## src/rtl/continuous_monitoring_system_pkg.sv

```systemverilog
// Shared types and constants for the CMS trace receive path: event classes, FIFO entry layout,
// RISC-V opcode constants and the instruction classifier used by trace_pkt_decoder.
package continuous_monitoring_system_pkg;

    localparam int XLEN                     = 64;
    localparam int RISC_V_INSTRUCTION_WIDTH = 32;
    localparam int INSTR_W                  = RISC_V_INSTRUCTION_WIDTH;
    localparam int PKT_W                    = INSTR_W + XLEN;
    localparam int TRACE_DEC_FIFO_DEPTH     = 8;

    localparam logic [31:0] WFI_INSTRUCTION = 32'h1050_0073;
    localparam logic [6:0]  BRANCH_OPCODE   = 7'b110_0011;
    localparam logic [6:0]  JAL_OPCODE      = 7'b110_1111;
    localparam logic [6:0]  JALR_OPCODE     = 7'b110_0111;

    // Compressed forms are mask/match pairs on the low halfword:
    // c.beqz/c.bnez, c.jal/c.j, and c.jr/c.jalr (the latter additionally needs rs1 != 0).
    localparam logic [15:0] C_BRANCH_MASK  = 16'hC003;
    localparam logic [15:0] C_BRANCH_MATCH = 16'hC001;
    localparam logic [15:0] C_JAL_MASK     = 16'h6003;
    localparam logic [15:0] C_JAL_MATCH    = 16'h2001;
    localparam logic [15:0] C_JALR_MASK    = 16'hE07F;
    localparam logic [15:0] C_JALR_MATCH   = 16'h8002;

    typedef enum logic [2:0] {
        EVT_TIMER    = 3'd0,
        EVT_BRANCH   = 3'd1,
        EVT_JAL      = 3'd2,
        EVT_JALR     = 3'd3,
        EVT_C_BRANCH = 3'd4,
        EVT_C_JAL    = 3'd5,
        EVT_C_JALR   = 3'd6,
        EVT_WFI      = 3'd7
    } trace_evt_e;

    typedef struct packed {
        logic [INSTR_W-1:0] instr;
        logic [XLEN-1:0]    pc;
        logic [XLEN-1:0]    delta;
        trace_evt_e         evt;
        logic               first;
        logic               gap;
    } trace_entry_t;

    function automatic trace_evt_e classify_instr(input logic [INSTR_W-1:0] instr);
        trace_evt_e evt;
        evt = EVT_TIMER;
        if (instr == WFI_INSTRUCTION) begin
            evt = EVT_WFI;
        end else if (instr[6:0] == BRANCH_OPCODE) begin
            evt = EVT_BRANCH;
        end else if (instr[6:0] == JAL_OPCODE) begin
            evt = EVT_JAL;
        end else if (instr[6:0] == JALR_OPCODE) begin
            evt = EVT_JALR;
        end else if (instr[1:0] != 2'b11) begin
            if ((instr[15:0] & C_BRANCH_MASK) == C_BRANCH_MATCH) begin
                evt = EVT_C_BRANCH;
            end else if ((instr[15:0] & C_JAL_MASK) == C_JAL_MATCH) begin
                evt = EVT_C_JAL;
            end else if (((instr[15:0] & C_JALR_MASK) == C_JALR_MATCH) && (instr[11:7] != 5'd0)) begin
                evt = EVT_C_JALR;
            end
        end
        return evt;
    endfunction

endpackage

```

## src/rtl/trace_pkt_decoder_if.sv

```systemverilog
// Trace decoder bus: raw packet input from the trace port plus the valid/ready result stream.
// master = the decoder, slave = packet source and downstream consumer.
interface trace_pkt_decoder_if;
    import continuous_monitoring_system_pkg::*;

    localparam int LEVEL_W = $clog2(TRACE_DEC_FIFO_DEPTH) + 1;

    logic [PKT_W-1:0]   data_pkt;
    logic               data_pkt_valid;
    logic               out_valid;
    logic               out_ready;
    logic [INSTR_W-1:0] out_instr;
    logic [XLEN-1:0]    out_pc;
    logic [XLEN-1:0]    out_pc_delta;
    logic [2:0]         out_evt;
    logic               out_first;
    logic               out_gap;
    logic [LEVEL_W-1:0] fifo_level;

    modport master (
        input  data_pkt, data_pkt_valid, out_ready,
        output out_valid, out_instr, out_pc, out_pc_delta, out_evt, out_first, out_gap, fifo_level
    );

    modport slave (
        output data_pkt, data_pkt_valid, out_ready,
        input  out_valid, out_instr, out_pc, out_pc_delta, out_evt, out_first, out_gap, fifo_level
    );
endinterface

```

## src/rtl/trace_fifo.sv

```systemverilog
// Synchronous FIFO of trace entries with a registered head output; push and pop may occur
// together, including when full (the pop frees the slot the push lands in).
module trace_fifo
    import continuous_monitoring_system_pkg::*;
#(
    parameter int DEPTH = TRACE_DEC_FIFO_DEPTH
) (
    input  logic                       clk,
    input  logic                       rst_n,
    input  logic                       push,
    input  trace_entry_t               wr_data,
    input  logic                       pop,
    output trace_entry_t               rd_data,
    output logic                       full,
    output logic                       empty,
    output logic [$clog2(DEPTH):0]     level
);
    localparam int PTR_W   = $clog2(DEPTH);
    localparam int LEVEL_W = PTR_W + 1;

    trace_entry_t       mem [DEPTH];
    logic [PTR_W-1:0]   wr_ptr_q, wr_ptr_d;
    logic [PTR_W-1:0]   rd_ptr_q, rd_ptr_d;
    logic [LEVEL_W-1:0] level_q, level_d;
    trace_entry_t       rd_data_q, rd_data_d;
    logic               pop_ok, push_ok, head_from_wr;

    assign pop_ok  = pop && (level_q != '0);
    assign push_ok = push && ((level_q != LEVEL_W'(DEPTH)) || pop_ok);
    // The incoming word becomes the head when nothing older survives this cycle's pop.
    assign head_from_wr = push_ok && (level_q == {{(LEVEL_W-1){1'b0}}, pop_ok});

    always_comb begin
        wr_ptr_d  = push_ok ? wr_ptr_q + PTR_W'(1) : wr_ptr_q;
        rd_ptr_d  = pop_ok ? rd_ptr_q + PTR_W'(1) : rd_ptr_q;
        level_d   = level_q + {{(LEVEL_W-1){1'b0}}, push_ok} - {{(LEVEL_W-1){1'b0}}, pop_ok};
        rd_data_d = rd_data_q;
        if ((level_d != '0) && (pop_ok || (level_q == '0))) begin
            rd_data_d = head_from_wr ? wr_data : mem[rd_ptr_d];
        end
    end

    always_ff @(posedge clk) begin
        if (push_ok) begin
            mem[wr_ptr_q] <= wr_data;
        end
    end

    always_ff @(posedge clk) begin
        if (!rst_n) begin
            wr_ptr_q  <= '0;
            rd_ptr_q  <= '0;
            level_q   <= '0;
            rd_data_q <= '0;
        end else begin
            wr_ptr_q  <= wr_ptr_d;
            rd_ptr_q  <= rd_ptr_d;
            level_q   <= level_d;
            rd_data_q <= rd_data_d;
        end
    end

    assign rd_data = rd_data_q;
    assign full    = (level_q == LEVEL_W'(DEPTH));
    assign empty   = (level_q == '0);
    assign level   = level_q;
endmodule

```

## src/rtl/trace_pkt_decoder.sv

```systemverilog
// CMS trace port receiver: classify each {instr, pc} packet, compute PC delta and queue results.
// Define TRACE_DEC_DROP_CNT_EN to add the saturating drop_cnt output.
module trace_pkt_decoder
    import continuous_monitoring_system_pkg::*;
(
    input  logic                clk,
    input  logic                rst_n,
    trace_pkt_decoder_if.master bus
`ifdef TRACE_DEC_DROP_CNT_EN
    ,
    output logic [15:0]         drop_cnt
`endif
);
    localparam int DEPTH   = TRACE_DEC_FIFO_DEPTH;
    localparam int LEVEL_W = $clog2(DEPTH) + 1;

    logic               s1_valid_q, s1_valid_d;
    logic [INSTR_W-1:0] s1_instr_q, s1_instr_d;
    logic [XLEN-1:0]    s1_pc_q, s1_pc_d;
    trace_evt_e         s1_evt_q, s1_evt_d;

    logic [XLEN-1:0]    prev_pc_q, prev_pc_d;
    logic               first_pending_q, first_pending_d;
    logic               gap_pending_q, gap_pending_d;

    logic               fifo_push, fifo_pop, fifo_full, fifo_empty, drop;
    trace_entry_t       push_entry, head_entry;
    logic [LEVEL_W-1:0] fifo_level_w;

    always_comb begin
        s1_valid_d = bus.data_pkt_valid;
        s1_instr_d = s1_instr_q;
        s1_pc_d    = s1_pc_q;
        s1_evt_d   = s1_evt_q;
        if (bus.data_pkt_valid) begin
            s1_instr_d = bus.data_pkt[PKT_W-1:XLEN];
            s1_pc_d    = bus.data_pkt[XLEN-1:0];
            s1_evt_d   = classify_instr(bus.data_pkt[PKT_W-1:XLEN]);
        end
    end

    // The source cannot be stalled, so a full FIFO only accepts if its head leaves this cycle.
    assign fifo_pop  = !fifo_empty && bus.out_ready;
    assign fifo_push = s1_valid_q && (!fifo_full || fifo_pop);
    assign drop      = s1_valid_q && !fifo_push;

    always_comb begin
        push_entry.instr = s1_instr_q;
        push_entry.pc    = s1_pc_q;
        push_entry.delta = first_pending_q ? '0 : s1_pc_q - prev_pc_q;
        push_entry.evt   = s1_evt_q;
        push_entry.first = first_pending_q;
        push_entry.gap   = gap_pending_q;

        prev_pc_d       = prev_pc_q;
        first_pending_d = first_pending_q;
        gap_pending_d   = gap_pending_q;
        if (fifo_push) begin
            prev_pc_d       = s1_pc_q;
            first_pending_d = 1'b0;
            gap_pending_d   = 1'b0;
        end else if (drop) begin
            gap_pending_d   = 1'b1;
        end
    end

    always_ff @(posedge clk) begin
        if (!rst_n) begin
            s1_valid_q      <= 1'b0;
            s1_instr_q      <= '0;
            s1_pc_q         <= '0;
            s1_evt_q        <= EVT_TIMER;
            prev_pc_q       <= '0;
            first_pending_q <= 1'b1;
            gap_pending_q   <= 1'b0;
        end else begin
            s1_valid_q      <= s1_valid_d;
            s1_instr_q      <= s1_instr_d;
            s1_pc_q         <= s1_pc_d;
            s1_evt_q        <= s1_evt_d;
            prev_pc_q       <= prev_pc_d;
            first_pending_q <= first_pending_d;
            gap_pending_q   <= gap_pending_d;
        end
    end

    trace_fifo #(.DEPTH(DEPTH)) u_fifo (
        .clk     (clk),
        .rst_n   (rst_n),
        .push    (fifo_push),
        .wr_data (push_entry),
        .pop     (fifo_pop),
        .rd_data (head_entry),
        .full    (fifo_full),
        .empty   (fifo_empty),
        .level   (fifo_level_w)
    );

    assign bus.out_valid    = !fifo_empty;
    assign bus.out_instr    = head_entry.instr;
    assign bus.out_pc       = head_entry.pc;
    assign bus.out_pc_delta = head_entry.delta;
    assign bus.out_evt      = head_entry.evt;
    assign bus.out_first    = head_entry.first;
    assign bus.out_gap      = head_entry.gap;
    assign bus.fifo_level   = fifo_level_w;

`ifdef TRACE_DEC_DROP_CNT_EN
    logic [15:0] drop_cnt_q, drop_cnt_d;

    always_comb begin
        drop_cnt_d = drop_cnt_q;
        if (drop && (drop_cnt_q != 16'hFFFF)) begin
            drop_cnt_d = drop_cnt_q + 16'd1;
        end
    end

    always_ff @(posedge clk) begin
        if (!rst_n) begin
            drop_cnt_q <= '0;
        end else begin
            drop_cnt_q <= drop_cnt_d;
        end
    end

    assign drop_cnt = drop_cnt_q;
`endif
endmodule

```

## src/flat_wrapper.sv

```systemverilog
// flat-port wrapper written by rule: the top's interface ports become plain ports
module trace_pkt_decoder_flat import continuous_monitoring_system_pkg::*;
  (clk, rst_n, bus_data_pkt, bus_data_pkt_valid, bus_out_ready, bus_out_valid, bus_out_instr, bus_out_pc, bus_out_pc_delta, bus_out_evt, bus_out_first, bus_out_gap, bus_fifo_level);
  trace_pkt_decoder_if bus_i ();
  input  logic clk;
  input  logic rst_n;
  input wire logic [$bits(bus_i.data_pkt)-1:0] bus_data_pkt;
  input wire logic [$bits(bus_i.data_pkt_valid)-1:0] bus_data_pkt_valid;
  input wire logic [$bits(bus_i.out_ready)-1:0] bus_out_ready;
  output wire logic [$bits(bus_i.out_valid)-1:0] bus_out_valid;
  output wire logic [$bits(bus_i.out_instr)-1:0] bus_out_instr;
  output wire logic [$bits(bus_i.out_pc)-1:0] bus_out_pc;
  output wire logic [$bits(bus_i.out_pc_delta)-1:0] bus_out_pc_delta;
  output wire logic [$bits(bus_i.out_evt)-1:0] bus_out_evt;
  output wire logic [$bits(bus_i.out_first)-1:0] bus_out_first;
  output wire logic [$bits(bus_i.out_gap)-1:0] bus_out_gap;
  output wire logic [$bits(bus_i.fifo_level)-1:0] bus_fifo_level;
  assign bus_i.data_pkt = bus_data_pkt;
  assign bus_i.data_pkt_valid = bus_data_pkt_valid;
  assign bus_i.out_ready = bus_out_ready;
  assign bus_out_valid = bus_i.out_valid;
  assign bus_out_instr = bus_i.out_instr;
  assign bus_out_pc = bus_i.out_pc;
  assign bus_out_pc_delta = bus_i.out_pc_delta;
  assign bus_out_evt = bus_i.out_evt;
  assign bus_out_first = bus_i.out_first;
  assign bus_out_gap = bus_i.out_gap;
  assign bus_fifo_level = bus_i.fifo_level;
  trace_pkt_decoder u_core (.clk(clk), .rst_n(rst_n), .bus(bus_i));
endmodule
```

## config.mk

```make
export PLATFORM = asap7
export DESIGN_NAME = trace_pkt_decoder_flat
export DESIGN_NICKNAME = d
export VERILOG_FILES = /design/src/rtl/continuous_monitoring_system_pkg.sv /design/src/rtl/trace_pkt_decoder_if.sv /design/src/rtl/trace_fifo.sv /design/src/rtl/trace_pkt_decoder.sv /design/src/flat_wrapper.sv
export SDC_FILE = /design/constraint.sdc
export NUM_CORES = 2
export LEC_CHECK = 0
export BUFFER_PORTS_ARGS = -buffer_cell BUFx4_ASAP7_75t_R
export CORE_ASPECT_RATIO = 0.7
export CORE_MARGIN = 1
export CORE_UTILIZATION = 35
export CORNER = BC
export CTS_CLUSTER_DIAMETER = 30
export DETAILED_ROUTE_END_ITERATION = 10
export GPL_TIMING_DRIVEN = 0
export PLACE_DENSITY = 0.55
export REMOVE_ABC_BUFFERS = 1
export SLEW_MARGIN = 20
export SYNTH_ARGS = -nofsm -noshare
export SYNTH_HDL_FRONTEND = slang
export SYNTH_HIERARCHICAL = 1
export SYNTH_MINIMUM_KEEP_SIZE = 0
export SYNTH_SLANG_ARGS = --single-unit
```

## constraint.sdc

```tcl
# times in ps, capacitances in fF
create_clock -name clk -period 630 [get_ports clk]
set_clock_uncertainty 20 [all_clocks]
set_input_delay 94.5 -clock clk [delete_from_list [all_inputs] [get_ports clk]]
set_output_delay 94.5 -clock clk [all_outputs]
set_load 0.5 [all_outputs]
```

After elaboration in Yosys (flattened, before gate mapping)
Memory sizes are Yosys's and may differ from the RTL's.
Index checks and enable logic that the tools add are counted.
Widths: inputs -> output; s select.
{ "classes": {"n_reduce_logical": 19, "n_mux": 13, "addsub": 5, "n_bitwise": 1, "eq_ne": 11} }
{ "ops": {"columns": ["op", "count"], "rows": [
  ["$mux 165", 1],
  ["$mux 64", 1],
  ["$sub 64x64->64", 1],
  ["$eq 32x29->1 const B", 1],
  ["$mux 3", 9],
  ["$eq 7x7->1 const B", 3],
  ["$eq 10x10->1 const B", 1],
  ["$eq 4x4->1 const B", 2],
  ["$logic_and 1x1->1", 8],
  ["$reduce_bool 4->1", 2],
  ["$add 3x1->3 const B", 2],
  ["$reduce_bool 5->1", 1],
  ["$add 4x1->4", 1],
  ["$eq 4x1->1", 1],
  ["$eq 4x3->1 const B", 1],
  ["$logic_not 4->1", 1],
  ["$ne 4x4->1 const B", 1],
  ["$sub 4x1->4", 1],
  ["$logic_not 1->1", 3],
  ["$logic_or 1x1->1", 3],
  ["$mux 1", 2],
  ["$ne 2x2->1 const B", 1],
  ["$reduce_or 2->1", 1],
  ["$not 1->1", 1]
]} }
{ "totals": {"ram_bits": 1320, "regBits": 341, "elab_cells": 66, "n_memories": 1} }
{ "memory_table": {"columns": ["name", "words", "width", "read_ports", "rd_clocked_by_memory_dff", "wr", "line", "source"], "rows": [
  ["u_core.u_fifo.mem", 8, 165, 1, 0, 1, "trace_fifo.sv:21", "trace_entry_t mem [DEPTH];"]
]} }

Logic depth before layout (Yosys ltp)
{ "depth": {"depth_word": 10, "mapped_depth": 23, "ltp_nobuf": 14} }

Cells and area by module
The synthesis kept the hierarchy.
{ "modules_own_cells": {"columns": ["module", "seq_area_each_um2", "cells_each", "area_per_inst_um2", "n_inst"], "rows": [
  ["trace_fifo", 435.942, 8040, 1047.777, 1],
  ["trace_pkt_decoder", 48.406, 1625, 186.405, 1]
]} }

Worst setup path after synthesis
No wires, ideal clock.
{ "synth_timing": {"path_kind": "reg-to-reg", "from": "register u_core.u_fifo.level_q[1] (netlist: u_core/u_fifo/level[1])", "to": "register u_core.u_fifo.rd_data_q (netlist bit u_core/u_fifo/rd_data[84])", "t_required_ps": 594.7, "path_stages_with_launch": 24, "path_buffers": 9, "setup_slack_ps": 93.2, "t_arrival_ps": 501.5, "setup_ps": 15.3, "cell_sequence": "DFFHQNx1 -> BUFx4f -> AND4x2 -> BUFx4f -> BUFx3 -> BUFx3 -> INVx1 -> NAND2x1 -> AOI21x1 -> BUFx2 -> BUFx2 -> BUFx2 -> XOR2x2 -> AND2x2 -> INVx1 -> FAx1 -> XNOR2x2 -> XNOR2x2 -> OR2x2 -> OA31x2 -> AND3x1 -> BUFx2 -> BUFx2 -> AO221x2"} }
{ "synth_between": {"elab_chain_len": 10} }
{ "synth_rtl": {"columns": ["element", "line", "source"], "rows": [
  ["from (decl)", "trace_fifo.sv:24", "logic [LEVEL_W-1:0] level_q, level_d;"],
  ["from (signal assigned)", "trace_fifo.sv:58", "level_q <= level_d;"],
  ["$logic_not 4->1 (*)", "trace_fifo.sv:65", "assign empty = (level_q == '0);"],
  ["named net u_core.fifo_empty", "trace_pkt_decoder.sv:26", "logic fifo_push, fifo_pop, fifo_full, fifo_empty, drop;"],
  ["$logic_not 1->1 (*)", null, null],
  ["named net bus_out_valid", "flat_wrapper.sv:10", "output wire logic [$bits(bus_i.out_valid)-1:0] bus_out_valid;"],
  ["$logic_and 1x1->1 (*)", "trace_pkt_decoder.sv:43", "assign fifo_pop = !fifo_empty && bus.out_ready;"],
  ["$logic_or 1x1->1 (*)", "trace_pkt_decoder.sv:44", "assign fifo_push = s1_valid_q && (!fifo_full || fifo_pop);"],
  ["$logic_and 1x1->1 (*)", "trace_pkt_decoder.sv:44", null],
  ["named net u_core.fifo_push", "trace_pkt_decoder.sv:26", null],
  ["$logic_and 1x1->1 (*)", "trace_fifo.sv:29", "assign push_ok = push && ((level_q != LEVEL_W'(DEPTH)) || pop_ok);"],
  ["$add 4x1->4", "trace_fifo.sv:36", "level_d = level_q + {{(LEVEL_W-1){1'b0}}, push_ok} - {{(LEVEL_W-1){1'b0}}, pop_ok};"],
  ["$sub 4x1->4", "trace_fifo.sv:36", null],
  ["$reduce_bool 4->1", "trace_fifo.sv:38", "if ((level_d != '0) && (pop_ok || (level_q == '0))) begin"],
  ["$logic_and 1x1->1", "trace_fifo.sv:38", null],
  ["to (signal assigned)", "trace_fifo.sv:59", "rd_data_q <= rd_data_d;"],
  ["to (decl)", "trace_fifo.sv:25", "trace_entry_t rd_data_q, rd_data_d;"]
]} }
The timed path passes the listed nets; every way through them passes the cells marked *.
A chain may end at the register's enable or synchronous reset.

Final worst setup path
{ "layout_timing": {"from": "register u_core.u_fifo.rd_ptr_q[0]", "to": "register u_core.u_fifo.rd_data_q (netlist bit u_core/u_fifo/rd_data[121])"} }
{ "layout_between": {"elab_chain_len": 4} }
{ "layout_rtl": {"columns": ["element", "line", "source"], "rows": [
  ["from (decl)", "trace_fifo.sv:23", "logic [PTR_W-1:0] rd_ptr_q, rd_ptr_d;"],
  ["from (signal assigned)", "trace_fifo.sv:57", "rd_ptr_q <= rd_ptr_d;"],
  ["$add 3x1->3", "trace_fifo.sv:35", "rd_ptr_d = pop_ok ? rd_ptr_q + PTR_W'(1) : rd_ptr_q;"],
  ["$mux 3 (*)", "trace_fifo.sv:35", null],
  ["$mem_v2 8x165 (*)", null, null],
  ["$mux 165 (*)", "trace_fifo.sv:39", "rd_data_d = head_from_wr ? wr_data : mem[rd_ptr_d];"]
]} }
Mark *: on every way between the ends. The rest lies on a longest branch, timed or not.

==> impl_table.tex <==
\begin{tabular}{lr}
\hline
Metric & Value \\
\hline
\multicolumn{2}{l}{\textbf{Yosys}} \\
Distinct cell type count after synthesis & 46 \\
Cell type contributing the most total cell area after synthesis & DFFHQNx1\_ASAP7\_75t\_R \\
Most used DFF post-synth & DFFHQNx1\_ASAP7\_75t\_R \\
Synth top area cells & DFFHQNx1\_ASAP7\_75t\_R (39\%), AO21x1\_ASAP7\_75t\_R (11\%), NOR2x1\_ASAP7\_75t\_R (10\%) \\
Most frequent cell after synthesis & DFFHQNx1\_ASAP7\_75t\_R \\
Number of synthesized register bits & approximately 1,700 \\
Mean Syn Cell Area & 0.128 um2 \\
Post-Syn Area & $\sim$1200 um2 \\
Number of warnings printed during yosys synthesis & 34 \\
Fraction of registers with async set/reset & 0\% \\
Gate count of the mapped netlist & $\sim$9,700 \\
Most numerous cell types in the synthesized netlist & DFFHQNx1\_ASAP7\_75t\_R (1,661), AO21x1\_ASAP7\_75t\_R (1,560), NOR2x1\_ASAP7\_75t\_R (1,452), BUFx2\_ASAP7\_75t\_R (921), AND2x2\_ASAP7\_75t\_R (620) \\
Yosys top cell area share & roughly two fifths \\
Portion of the post-synthesis area used by sequential elements & 39.2\% \\
\multicolumn{2}{l}{\textbf{GRT}} \\
Overall Global Routing Usage & about 11\% \\
Remaining global-route overflow & 0 \\
Global-route wire length before repair & between 50,000 and 60,000 um \\
Largest net degree at the start of global routing & 115 \\
Via count of the first global-routing pass & just under 80,000 \\
\multicolumn{2}{l}{\textbf{Setup path}} \\
Sequence of cells on the critical path & BUFx16f -> BUFx16f -> INVx2 -> OA211x2 -> BUFx16f -> BUFx16f -> BUFx16f -> XNOR2x2 -> BUFx16f -> BUFx16f -> BUFx12f -> BUFx16f -> AOI211x1 -> AO22x1 -> AO221x1 \\
Reg-to-reg startpoint & u\_core/u\_fifo/rd\_ptr\_q[0]\$\_SDFF\_PN0\_ \\
Startpoint class of the critical path & register \\
Logic depth of the worst register-to-register path & 15 \\
Worst setup path class & reg -> reg \\
Worst path required time & between 600 and 700 ps \\
Arrival @ worst endpoint & 679 ps \\
Logic depth of the worst setup path including buffers & 15 \\
Buffers and inverters on the worst path & 10 \\
Crit path launch & u\_core/u\_fifo/rd\_ptr\_q[0]\$\_SDFF\_PN0\_ \\
Reg2reg end & u\_core/u\_fifo/rd\_data[121]\$\_SDFFE\_PN0P\_ \\
Critical Path Slowest Stage Cell & DFFHQNx3\_ASAP7\_75t\_R \\
Most repeated library cell on the critical path & BUFx16f\_ASAP7\_75t\_R \\
Timing endpoint of the critical path & u\_core/u\_fifo/rd\_data[121]\$\_SDFFE\_PN0P\_ \\
Reg2Reg Setup Slack & $\sim$3.9 ps \\
Worst path max stage delay & slightly below 70 ps \\
Capturing element type of the critical path & register \\
Largest delay share family, worst path & buffers and inverters \\
Maximum fanout along the worst path & 37 \\
\multicolumn{2}{l}{\textbf{Clock network}} \\
Latest clock arrival within the worst-skew pair & approximately 90 ps \\
Number of clock sinks seen by CTS & $\sim$1,700 \\
Post-CTS clock slew at the launch and capture registers of the worst setup and hold paths & between 20 and 25 ps \\
Number of buffers on the longest clock path & 3 \\
Number of H-tree levels & 3 \\
TritonCTS clock tree & built \\
Inserted Clock Buffers & between 80 and 90 \\
Clock root buffer & BUFx16f\_ASAP7\_75t\_R \\
\multicolumn{2}{l}{\textbf{Drt}} \\
Wire length on M3 & roughly 17,000 um \\
Vias after detailed routing & 91,100 \\
Routed Antenna Nets & 0 \\
Average wire length per cell after detail routing & 3.80 um \\
M2 WL & approximately 16,000 um \\
Drt drc & 0 \\
DRC marker count from the first detailed-route iteration & 2,223 \\
WL M4 & about 3900 um \\
Detailed-router iteration count before antenna repair & 5 \\
Routed vias/inst & 9.20 \\
Final wirelength & approximately 38,000 um \\
\multicolumn{2}{l}{\textbf{Die}} \\
Y dimension of the die & 51.7 um \\
Die ar. & $\sim$3800 um2 \\
Die X-Extent & about 73 um \\
Starting density of the core & 35.2\% \\
Core box area & 3500 um2 \\
Floorplan row count & around 180 \\
Ports placed on the boundary & 270 \\
\multicolumn{2}{l}{\textbf{Pwr}} \\
Areal power density over the cells & approximately 11,000 nW/um2 \\
Leak pwr & about 900 nW \\
Peak supply drop & about 4700 uV \\
\multicolumn{2}{l}{\textbf{Layout}} \\
Count of fill cells added during filler insertion & roughly 16,000 \\
Utilization after layout & a little under two fifths \\
Multi-input combinational cell area & about 650 um2 \\
Post-route non-filler standard cell count & between 9,000 and 10,000 \\
Share of cells above drive strength 1 & approximately 24\% \\
Area growth from synthesis to layout & 7.44\% \\
Antenna diodes & 0 \\
Net total in the final layout & $\sim$9,400 \\
Sequential Area & 484 um2 \\
\multicolumn{2}{l}{\textbf{Placement}} \\
Last weighted congestion value of the routability-driven placer & 0.556 \\
IO Port Bufs & between 200 and 300 \\
Setup slack at placement & -43.1 ps \\
HPWL after DPL & roughly 24,000 um \\
Cell count after placement & about 9,700 \\
\multicolumn{2}{l}{\textbf{Min path}} \\
Classification of the worst-slack hold path & reg -> reg \\
\multicolumn{2}{l}{\textbf{STA}} \\
Fin crit share & 99.4\% \\
Maximum operating frequency & 1600 MHz \\
Fin worst setup slack & 3.88 ps \\
Max Slew Vio Count & 0 \\
Final setup vio count & 0 \\
Final Hold Fails & 0 \\
Slew at the pin closest to its max-slew limit & around 260 ps \\
Setup TNS & 0 ps \\
Min Clock Period, post-route & 626 ps \\
Worst slew margin relative to its limit & between 15 and 20\% \\
\multicolumn{2}{l}{\textbf{Job}} \\
Max Cap Viol & 0 \\
\multicolumn{2}{l}{\textbf{Run status}} \\
Run status & complete, no violations \\
\hline
\end{tabular}
==> worst register-to-register path: cells and delay by family (launching register included) <==
kind            cells  stage delay, ps
compound gates      4             111
xor+xnor            1              67
flops               1              68
buf+inv            10             349
==> metal layers <==
metal	vias to the layer above	share of wire [%]	GRT usage, %
M7	-	0	0
M6	0	0.080	0.0322
M5	10	2.0	1.49
M4	487	10	2.62
M3	6479	45	21.9
M2	51600	42	29.3
M1	32500	-	-
==> logic make-up after synthesis <==
family | share of synthesized area, %
compound gates | 29.4
simple gates | 21.4
flops | 39.2
buf+inv | 8.25
xor+xnor | 1.44
fa+ha+maj | 0.267
==> final cells by class <==
class / count / share of cell area (%)
sequential: 1661 / 36.5
tap: 551 / 1.21
clock buffer: 121 / 3.39
inverter: 626 / 2.09
timing repair buffer: 524 / 7.52
clock inverter: 25 / 0.240
multi-input combinational: 6390 / 49.0
==> power breakdown <==
part	total (W)	leakage, nW	internal (W)	switching [W]
combinational	0.00510	614	0.00261	0.00249
clock	0.00367	48.2	0.00217	0.00150
sequential	0.00560	238	0.00512	0.000482
==> how the worst min path moves through the flow <==
stage,startpoint,end,slack [ps],cells past startpoint
floorplan,u_core/gap_pending_q$_SDFFE_PP0P_,u_core/gap_pending_q$_SDFFE_PP0P_,19,1
global placement,u_core/gap_pending_q$_SDFFE_PP0P_,u_core/gap_pending_q$_SDFFE_PP0P_,23,1
detailed placement,u_core/gap_pending_q$_SDFFE_PP0P_,u_core/gap_pending_q$_SDFFE_PP0P_,21,1
CTS,bus_data_pkt[85],u_core/s1_instr_q[21]$_SDFFE_PN0P_,0.2,4
global route,bus_data_pkt[24],u_core/s1_pc_q[24]$_SDFFE_PN0P_,13,4
finish,u_core/s1_valid_q$_SDFF_PN0_,u_core/gap_pending_q$_SDFFE_PP0P_,21,1
==> metrics by stage <==
step | instance area [um2] | hold WS [ps] | total power [W]
floorplan | 1160 | 19.0 | 0.00926
global placement | 1200 | 22.7 | 0.0101
detailed placement | 1280 | 21.2 | 0.0108
CTS | 1320 | 0.184 | 0.0144
global route | 1330 | 13.4 | 0.0147
finish | 1330 | 21.3 | 0.0144
==> flip-flops by register name (all words and copies together) (netlist names) <==
name,cells
u_core/gap_pending_q,1
u_core/u_fifo/level,4
u_core/u_fifo/rd_ptr_q,3
u_core/u_fifo/rd_data,165
u_core/prev_pc_q,64
u_core/first_pending_q,1
u_core/u_fifo/mem,1320
u_core/s1_valid_q,1
u_core/s1_pc_q,64
u_core/u_fifo/wr_ptr_q,3
u_core/s1_instr_q,32
u_core/s1_evt_q,3
==> repair_timing <==
action                                  in CTS  in global routing
gates resized for setup                      5                  5
hold endpoints to repair                     3                  0
setup buffers                                2                  8
cloned                                       2                  1
hold buffers                                 2                  0
pin swaps                                    2                 16
endpoints found under the setup margin      95                100
==> layout by cell type (no fill, tap or decap), types with 184 or more instances in the layout <==
cell                  count
DFFHQNx1_ASAP7_75t_R   1654
AO21x1_ASAP7_75t_R     1559
NOR2x1_ASAP7_75t_R     1452
AND2x2_ASAP7_75t_R      618
INVx1_ASAP7_75t_R       610
OA211x2_ASAP7_75t_R     534
NAND2x1_ASAP7_75t_R     382
AND3x1_ASAP7_75t_R      281
BUFx4_ASAP7_75t_R       267
OA21x2_ASAP7_75t_R      216
AO22x1_ASAP7_75t_R      185
AO221x1_ASAP7_75t_R     185
BUFx16f_ASAP7_75t_R     184
Note: power is estimated with default switching activity, not from simulation.
